$ cat src/rtl/y_divider_pkg.sv
// Shared CPU package: divider FSM encoding and fixed divider constants.
package y_divider_pkg;

   typedef enum logic [1:0] {
      IDLE = 2'd0,
      RUN  = 2'd1,
      FIX  = 2'd2,
      DONE = 2'd3
   } div_state_t;

   localparam int unsigned DIV_ITER      = 32;
   localparam logic [31:0] DIV_ZERO_QUOT = 32'hFFFF_FFFF;

endpackage

$ cat src/rtl/yArith.sv
// Add/subtract unit: z = a + b (ctrl=0) or a - b (ctrl=1); cout=1 on subtract means no borrow.
module yArith #(
   parameter int unsigned WIDTH = 32
) (
   input  logic [WIDTH-1:0] a,
   input  logic [WIDTH-1:0] b,
   input  logic             ctrl,
   output logic [WIDTH-1:0] z,
   output logic             cout
);

   logic [WIDTH-1:0] w_b_eff;
   logic [WIDTH:0]   w_sum;

   // Subtract as a + ~b + 1 so the carry out doubles as the no-borrow flag.
   assign w_b_eff     = b ^ {WIDTH{ctrl}};
   assign w_sum       = (WIDTH+1)'(a) + (WIDTH+1)'(w_b_eff) + (WIDTH+1)'(ctrl);
   assign z           = w_sum[WIDTH-1:0];
   assign cout        = w_sum[WIDTH];

endmodule

$ cat src/rtl/y_divider.sv
// Multi-cycle restoring divider for the EX stage; one quotient bit per RUN cycle via yArith.
module y_divider
   import y_divider_pkg::*;
#(
   parameter int unsigned WIDTH = 32
) (
   input  logic             clk,
   input  logic             rst_n,
   input  logic             start,
   input  logic             is_signed,
   input  logic [WIDTH-1:0] dividend,
   input  logic [WIDTH-1:0] divisor,
   output logic             busy,
   output logic             done,
   output logic [WIDTH-1:0] quotient,
   output logic [WIDTH-1:0] remainder,
   output logic             div_by_zero
);

   generate
      if (WIDTH != 32) begin : g_width_check
         $error("y_divider: only WIDTH=32 is supported");
      end
   endgenerate

   div_state_t       r_state;
   div_state_t       w_next;

   logic [4:0]       r_cnt;
   logic [WIDTH-1:0] r_rem;
   logic [WIDTH-1:0] r_quo;
   logic [WIDTH-1:0] r_dsr;
   logic [WIDTH-1:0] r_quotient;
   logic [WIDTH-1:0] r_remainder;
   logic             r_q_neg;
   logic             r_r_neg;
   logic             r_dbz;

   logic             w_accept;
   logic             w_dsr_zero;
   logic [WIDTH-1:0] w_dvd_mag;
   logic [WIDTH-1:0] w_dsr_mag;
   logic [WIDTH-1:0] w_shift;
   logic [WIDTH-1:0] w_diff;
   logic             w_cout;
   logic             w_take;

   assign w_accept   = start & ((r_state == IDLE) | (r_state == DONE));
   assign w_dsr_zero = (divisor == '0);
   assign w_dvd_mag  = (is_signed & dividend[WIDTH-1]) ? (~dividend + 1'b1) : dividend;
   assign w_dsr_mag  = (is_signed & divisor[WIDTH-1])  ? (~divisor + 1'b1)  : divisor;

   // r_quo shifts the dividend out of its MSB while quotient bits shift in at the LSB.
   assign w_shift = {r_rem[WIDTH-2:0], r_quo[WIDTH-1]};

   yArith #(
      .WIDTH (WIDTH)
   ) u_trial_sub (
      .a    (w_shift),
      .b    (r_dsr),
      .ctrl (1'b1),
      .z    (w_diff),
      .cout (w_cout)
   );

   // r_rem[31] set means the shifted value has a 33rd bit, so it always exceeds the divisor.
   assign w_take = r_rem[WIDTH-1] | w_cout;

   always_ff @(posedge clk or negedge rst_n) begin
      if (!rst_n) begin
         r_state <= IDLE;
      end else begin
         r_state <= w_next;
      end
   end

   always_comb begin
      w_next = r_state;
      case (r_state)
         IDLE: begin
            if (w_accept) w_next = w_dsr_zero ? DONE : RUN;
         end
         RUN: begin
            if (r_cnt == 5'd0) w_next = FIX;
         end
         FIX: begin
            w_next = DONE;
         end
         DONE: begin
            if (w_accept) w_next = w_dsr_zero ? DONE : RUN;
            else          w_next = IDLE;
         end
         default: w_next = IDLE;
      endcase
   end

   always_ff @(posedge clk or negedge rst_n) begin
      if (!rst_n) begin
         r_cnt       <= '0;
         r_rem       <= '0;
         r_quo       <= '0;
         r_dsr       <= '0;
         r_q_neg     <= 1'b0;
         r_r_neg     <= 1'b0;
         r_dbz       <= 1'b0;
         r_quotient  <= '0;
         r_remainder <= '0;
      end else if (w_accept) begin
         r_cnt   <= 5'(DIV_ITER - 1);
         r_rem   <= '0;
         r_quo   <= w_dvd_mag;
         r_dsr   <= w_dsr_mag;
         r_q_neg <= is_signed & (dividend[WIDTH-1] ^ divisor[WIDTH-1]);
         r_r_neg <= is_signed & dividend[WIDTH-1];
         r_dbz   <= w_dsr_zero;
         if (w_dsr_zero) begin
            r_quotient  <= DIV_ZERO_QUOT;
            r_remainder <= dividend;
         end
      end else begin
         case (r_state)
            RUN: begin
               r_rem <= w_take ? w_diff : w_shift;
               r_quo <= {r_quo[WIDTH-2:0], w_take};
               r_cnt <= r_cnt - 5'd1;
            end
            FIX: begin
               r_quotient  <= r_q_neg ? (~r_quo + 1'b1) : r_quo;
               r_remainder <= r_r_neg ? (~r_rem + 1'b1) : r_rem;
            end
            default: ;
         endcase
      end
   end

   assign busy        = (r_state == RUN) | (r_state == FIX);
   assign done        = (r_state == DONE);
   assign div_by_zero = (r_state == DONE) & r_dbz;
   assign quotient    = r_quotient;
   assign remainder   = r_remainder;

endmodule

$ cat config.mk
export PLATFORM = ihp-sg13g2
export DESIGN_NAME = y_divider
export DESIGN_NICKNAME = d
export VERILOG_FILES = /design/src/rtl/y_divider_pkg.sv /design/src/rtl/yArith.sv /design/src/rtl/y_divider.sv
export SDC_FILE = /design/constraint.sdc
export NUM_CORES = 1
export LEC_CHECK = 0
export ABC_AREA = 1
export BUFFER_PORTS_ARGS = -buffer_cell sg13g2_buf_2
export CAP_MARGIN = 20
export CORE_MARGIN = 17
export CORE_UTILIZATION = 40
export CTS_BUF_LIST = sg13g2_buf_8
export DETAILED_ROUTE_END_ITERATION = 10
export GPL_ROUTABILITY_DRIVEN = 0
export GPL_TIMING_DRIVEN = 0
export PLACE_DENSITY = 0.55
export SYNTH_ARGS = -nofsm -noshare
export SYNTH_HDL_FRONTEND = slang
export SYNTH_SLANG_ARGS = --single-unit
export TNS_END_PERCENT = 50
$ cat constraint.sdc
create_clock -name clk -period 7.38 [get_ports clk]
set_input_delay 0.738 -clock clk [delete_from_list [all_inputs] [get_ports clk]]
set_output_delay 0.738 -clock clk [all_outputs]
set_load 0.05 [all_outputs]
==> results of run 1 <==
[synth_stat cells, drive strengths merged, types with 4 or more instances]
master and count:
mux2 4, nand2 202, a22oi 42, nand3b 14
buf 88, dfrbpq 170, inv 189, nor3 28
nand2b 45, nor2 206, nor2b 31, xor2 18
nand3 106, and2 19, xnor2 52, o21ai 143
a21oi 202, a21o 17
[stage by stage]
step           hold WS (ps)  instances
4_1_cts                 290       1879
6_report                288       1879
3_3_place_gp            282       1717
3_5_place_dp            280       1820
2_1_floorplan           271       1583
5_1_grt                 302       1879
[cells by family (layout without fill, tap and decap cells)]
kind of cell              count (synthesis)  count (layout)  share of synthesized area, %
xor gates and xnor gates                 70              70                          4.79
buffers and inverters                   277             573                          11.4
DFF                                     170             170                          39.2
and+or+nand+nor                         658             658                          26.3
AOI/OAI and AO/OA                       404             404                          17.9
muxes                                     4               4                         0.376
[per-layer routing]
| metal | global-route usage [%] | routed length (um) |
|---|---|---|
| Metal5 | 0 | 0 |
| Metal4 | 1.27 | 3080 |
| Metal3 | 16.6 | 24800 |
| Metal2 | 23.9 | 27300 |
[area by class of cell]
| class | count | area (um^2) |
|---|---|---|
| plain buffers | 88 | 1270 |
| clock buffers | 49 | 1160 |
| clock inverters | 10 | 54.4 |
| fillers | 3302 | 27700 |
| inverters | 189 | 1140 |
| multi-input cells | 1136 | 10500 |
| flip-flops and latches | 170 | 8330 |
| repair buffers | 237 | 1960 |
[worst max-delay path, delay by kind of cell]
| family | cells | cell delay (ps) |
|---|---|---|
| and+or+nand+nor | 23 | 2270 |
| buffers and inverters | 15 | 1300 |
| AOI/OAI and AO/OA | 1 | 100 |
[cell usage in the layout, fill, tap and decap left out]
cell and count:
buf_4 3, nor4_2 1, nor2b_1 31, a21oi_2 1, a22oi_1 42, nor4_1 2, nand2b_2 2, inv_4 3
and2_1 19, and3_1 1, inv_16 2, dfrbpq_1 170, mux2_2 4, buf_8 86, xnor2_1 52, buf_2 136
nand2_2 13, inv_1 171, nand4_1 3, nand2_1 189, a21o_1 17, nor3_1 16, inv_2 23, a21oi_1 201
nor3_2 12, nand3_1 106, nor2_1 169, buf_1 149, nand2b_1 43, nand3b_1 14, o21ai_1 143, xor2_1 18
nor2_2 37
[state kept, by name, indices dropped and copies added, names as in the netlist]
signal,flops
r_r_neg,1
r_state,2
quotient,32
r_cnt,5
r_quo,32
remainder,32
r_dbz,1
r_q_neg,1
r_rem,32
r_dsr,32
[how the worst min path moves through the flow]
stage | from | endpoint | slack, ps
floorplan | r_cnt[4] | r_cnt[4] | 270
global placement | quotient[11] | quotient[11] | 280
detailed placement | quotient[13] | quotient[13] | 280
CTS | quotient[13] | quotient[13] | 290
global route | quotient[29] | quotient[29] | 300
finish | quotient[6] | quotient[6] | 290
[power by group through the flow]
stage               clock network (mW)  registers, mW  logic (mW)
floorplan                            0           2.31        1.56
global placement                     0           2.12        2.40
detailed placement                   0           2.12        2.51
CTS                              0.794           2.11        2.52
global route                     0.837           2.15        2.79
finish                           0.787           2.10        2.52
==> out/qor.txt, run 1 <==
FF-to-FF End = r_rem[7]
Clock Power Share = 14.6%
sequential power share = 38.9%
crit path DAT = 4450 ps
final worst setup slack = 3110 ps
Max Cap Violations = 0
overall power = 5.40 mW
Final TNS setup = 0 ps
RSZ-0062 raised after global routing = no
Inserted Clock Buffers = 49
crit path max fanout = 8
n_diodes = 0
max-fanout violation count = 1
total wire length = 55,200 um
CTS tree = built
P_int = 3.33 mW
R2R depth = 41
via count = 11,500
share of layout cells above drive strength 1 = 17.2%
Crit. End Element = flop
synth unique cells = 33
Max Fclk = 234 MHz
WP data required = 7560 ps
sw frac = 38.3%
cts repair resizes = 0
core area = 52,100 um^2
crit-path max cell delay = 260 ps
synth top area cells = dfrbpq_1, a21oi_1, nand2_1
Mean Syn Cell Area = 13.4 um^2
vias in the first global route = 11,500
outcome = complete, but fails checks
post-place setup slack = 2780 ps
n_taps = 0
Total GRT Usage = 10.3%
synthesis-to-finish area growth = 14.9%
total die area = 69,900 um^2
Pleak = 1840 nW
Post-layout nets = 1,939
part of the cycle the worst path needs = 57.9%
pin count of the biggest net entering global routing = 17
Seq/Total Area, Yosys = 39.2%
Synth top area share = 39.2%
number of port buffers = 134
die width = 264 um
Die Ht = 264 um
cell accounting for the most synthesized area = dfrbpq_1
clk slew on worst S/H paths = 30 ps
flop-to-flop setup slack = 3640 ps
Synth Instances = 1,583
PwrDens = 221 nW/um^2
FF+latch count, synth = 170
violated checks = fanout limit
post-DR wirelength/cell = 29.4 um
hold path depth = 2
critical path class = primary input to flop
initial DRC count = 663
sw power = 2.07 mW
first-pass GRT wire length = 80,900 um
post-place instance area = 23,200 um^2
DP HPWL = 45,600 um
initial antenna violation count = 0
Ports = 135
Final setup viols = 0
Clock Sinks = 170
Max clock buf depth = 3
vias per inst = 6.10
synthesized cell area = 21,200 um^2
post-CTS setup buffer count = 0
ys flop type = dfrbpq_1
r2r startpoint = r_rem[0]
most used cell, CP = nor2_2
Worst Setup EP = remainder[6]
Root Buffer = buf_8
GR Overflow Total = 0
type of the worst min-delay path = flop to flop
worst skew pair latency = 310 ps
Setup Skew = 8.98 ps
# DRC = 0
cts hold-fix bufs = 0
remaining antenna violation count = 0
Rel. slew slack = 87.3%
H-tree depth = 5
CP startpoint kind = primary input
Detailed Routing Iterations Pass 1 = 4
YS warnings = 1
num rows = 60
Gate power share = 46.6%
Net Count, Synth = 1,651
largest vdd supply drop = 0.00379 V
fin util = 46.8%
crit path max-delay cell type = buf_1
initial core utilization = 40.7%
CP startpoint = divisor[0]
post-layout min period = 4270 ps
Slew @ Worst Pin = 318 ps
Hold Violations, Final = 0
post-route cell area = 24,400 um^2
Slew Limit Fails = 0
No activity file was read; power rests on OpenSTA's default activity.
==> inputs of run 2 (changes only) <==
PLACE_DENSITY = 0.58   (was 0.55)
clock period = 3.9 ns   (was 7.38 ns; I/O delays follow)
==> run 2 against run 1 <==
Effect of this change:
- the run still ends with fanout limit unresolved
- final area is 0.16% higher
- worst setup slack worse by 2800 ps
- final cell count hardly changed
- power is 90% higher
- critical path type unchanged
- highest routed layer unchanged
==> out/qor.txt, run 2 (synthesized netlist as in run 1, its figures left out) <==
outcome = complete, but fails checks
violated checks = fanout limit
most used cell, CP = nor2_2
Max Cap Violations = 0
initial DRC count = 588
Slew Limit Fails = 0
post-place instance area = 23,200 um^2
cts hold-fix bufs = 0
Fillers = 3,245
via count = 11,500
GR Overflow Total = 0
core area = 52,100 um^2
Hold Path Origin = start
critical path class = primary input to flop
Metal4 routed WL = 2660 um
Slew @ Worst Pin = 318 ps
crit path max-delay cell type = nand3b_1
overall power = 10.3 mW
n_diodes = 0
clk slew on worst S/H paths = 30 ps
first-pass GRT wire length = 81,600 um
crit path DAT = 3730 ps
type of the worst min-delay path = primary input to flop
DP HPWL = 44,900 um
crit-path max cell delay = 160 ps
CP startpoint kind = primary input
commonest cells after routing, fill and taps aside = a21oi_1, nand2_1, inv_1
synthesis-to-finish area growth = 15.1%
number of port buffers = 134
# DRC = 0
Die Ht = 264 um
RSZ-0062 raised after global routing = no
Rel. slew slack = 87.3%
post-route cell area = 24,400 um^2
commonest non-fill, non-tap cell in the layout = a21oi_1
WL Metal3 = 25,400 um
Max Fclk = 281 MHz
CP startpoint = divisor[0]
worst skew pair latency = 310 ps
Pleak = 1850 nW
post-layout min period = 3550 ps
Setup Skew = 12.7 ps
n_taps = 0
Ports = 135
crit path max fanout = 8
remaining antenna violation count = 0
part of the cycle the worst path needs = 91.1%
max-fanout violation count = 1
Final setup viols = 0
Total GRT Usage = 10.3%
Metal2 wire length = 27,000 um
total die area = 69,900 um^2
Hold Violations, Final = 0
Clock Sinks = 170
num rows = 60
initial core utilization = 40.7%
total wire length = 55,000 um
CTS tree = built
Max clock buf depth = 3
die width = 264 um
share of layout cells above drive strength 1 = 17.6%
post-DR wirelength/cell = 29.3 um
Root Buffer = buf_8
Post-layout nets = 1,940
Inserted Clock Buffers = 49
PwrDens = 420 nW/um^2
Crit. End Element = flop
Detailed Routing Iterations Pass 1 = 4
vias per inst = 6.11
Hold WS = 287 ps
initial antenna violation count = 0
pin count of the biggest net entering global routing = 17
largest vdd supply drop = 0.00956 V
vias in the first global route = 11,600
WP data required = 4080 ps
H-tree depth = 5
r2r startpoint = r_quo[31]
-- run 2: cell count changes in the layout (fill, tap and decap cells not counted) --
| cell | delta |
|---|---|
| buf_1 | -4 |
| buf_4 | +3 |
| buf_2 | +2 |
| dfrbpq_1 | -2 |
| dfrbpq_2 | +2 |
| inv_1 | -1 |
| inv_2 | +1 |
-- run 2: final timing paths --
path / depth (start not counted) / to / slack, ps
max: 39 / remainder[9] / 350
min: 3 / r_state[0] / 290
max reg2reg: 39 / r_rem[18] / 430
min reg2reg: 2 / quotient[7] / 290
max in group asynchronous: 5 / r_dsr[14] / 2560
min in group asynchronous: 2 / r_cnt[4] / 550
-- run 2: layout make-up --
type	instances	area, um^2	area share [%]
plain buffers	88	1270	5.19
clock buffers	49	1160	4.73
clock inverters	10	54.4	0.223
inverters	189	1150	4.69
multi-input cells	1136	10500	42.9
flip-flops and latches	170	8330	34.1
repair buffers	238	2000	8.17
-- run 2: what timing repair did --
item	4_1_cts	5_1_grt
setup buffers	0	2
gates resized for setup	0	11
endpoints found under the setup margin	0	46
-- run 2: worst max-delay path, delay by kind of cell --
family,cells,cell delay (ps)
AND/OR/NAND/NOR,23,2130
buffers and inverters,15,1090
AO/OA/AOI/OAI,1,80
-- run 2: through the flow --
step	setup WS [ps]	instances	TNS, ps	util [%]
after global routing	6.22	1880	0	46.9
after floorplan	825	1583	0	-
after CTS	72.9	1878	0	46.8
after detailed placement	-247	1819	-2130	44.5
final	347	1880	0	46.9
after global placement	308	1717	0	43.0
-- run 2: layer usage --
| metal | GRT usage [%] | vias to the layer above | part of all wire, % |
|---|---|---|---|
| Metal5 | 0 | - | 0 |
| Metal3 | 17.2 | 307 | 46 |
| Metal4 | 0.942 | 0 | 4.8 |
| Metal1 | - | 5918 | - |
| Metal2 | 23.7 | 5255 | 49 |
-- run 2: power by group --
| part | internal [mW] | switching, mW | total, mW |
|---|---|---|---|
| Clock | 0.928 | 0.567 | 1.50 |
| Sequential | 3.55 | 0.431 | 3.99 |
| Combinational | 1.84 | 2.95 | 4.79 |
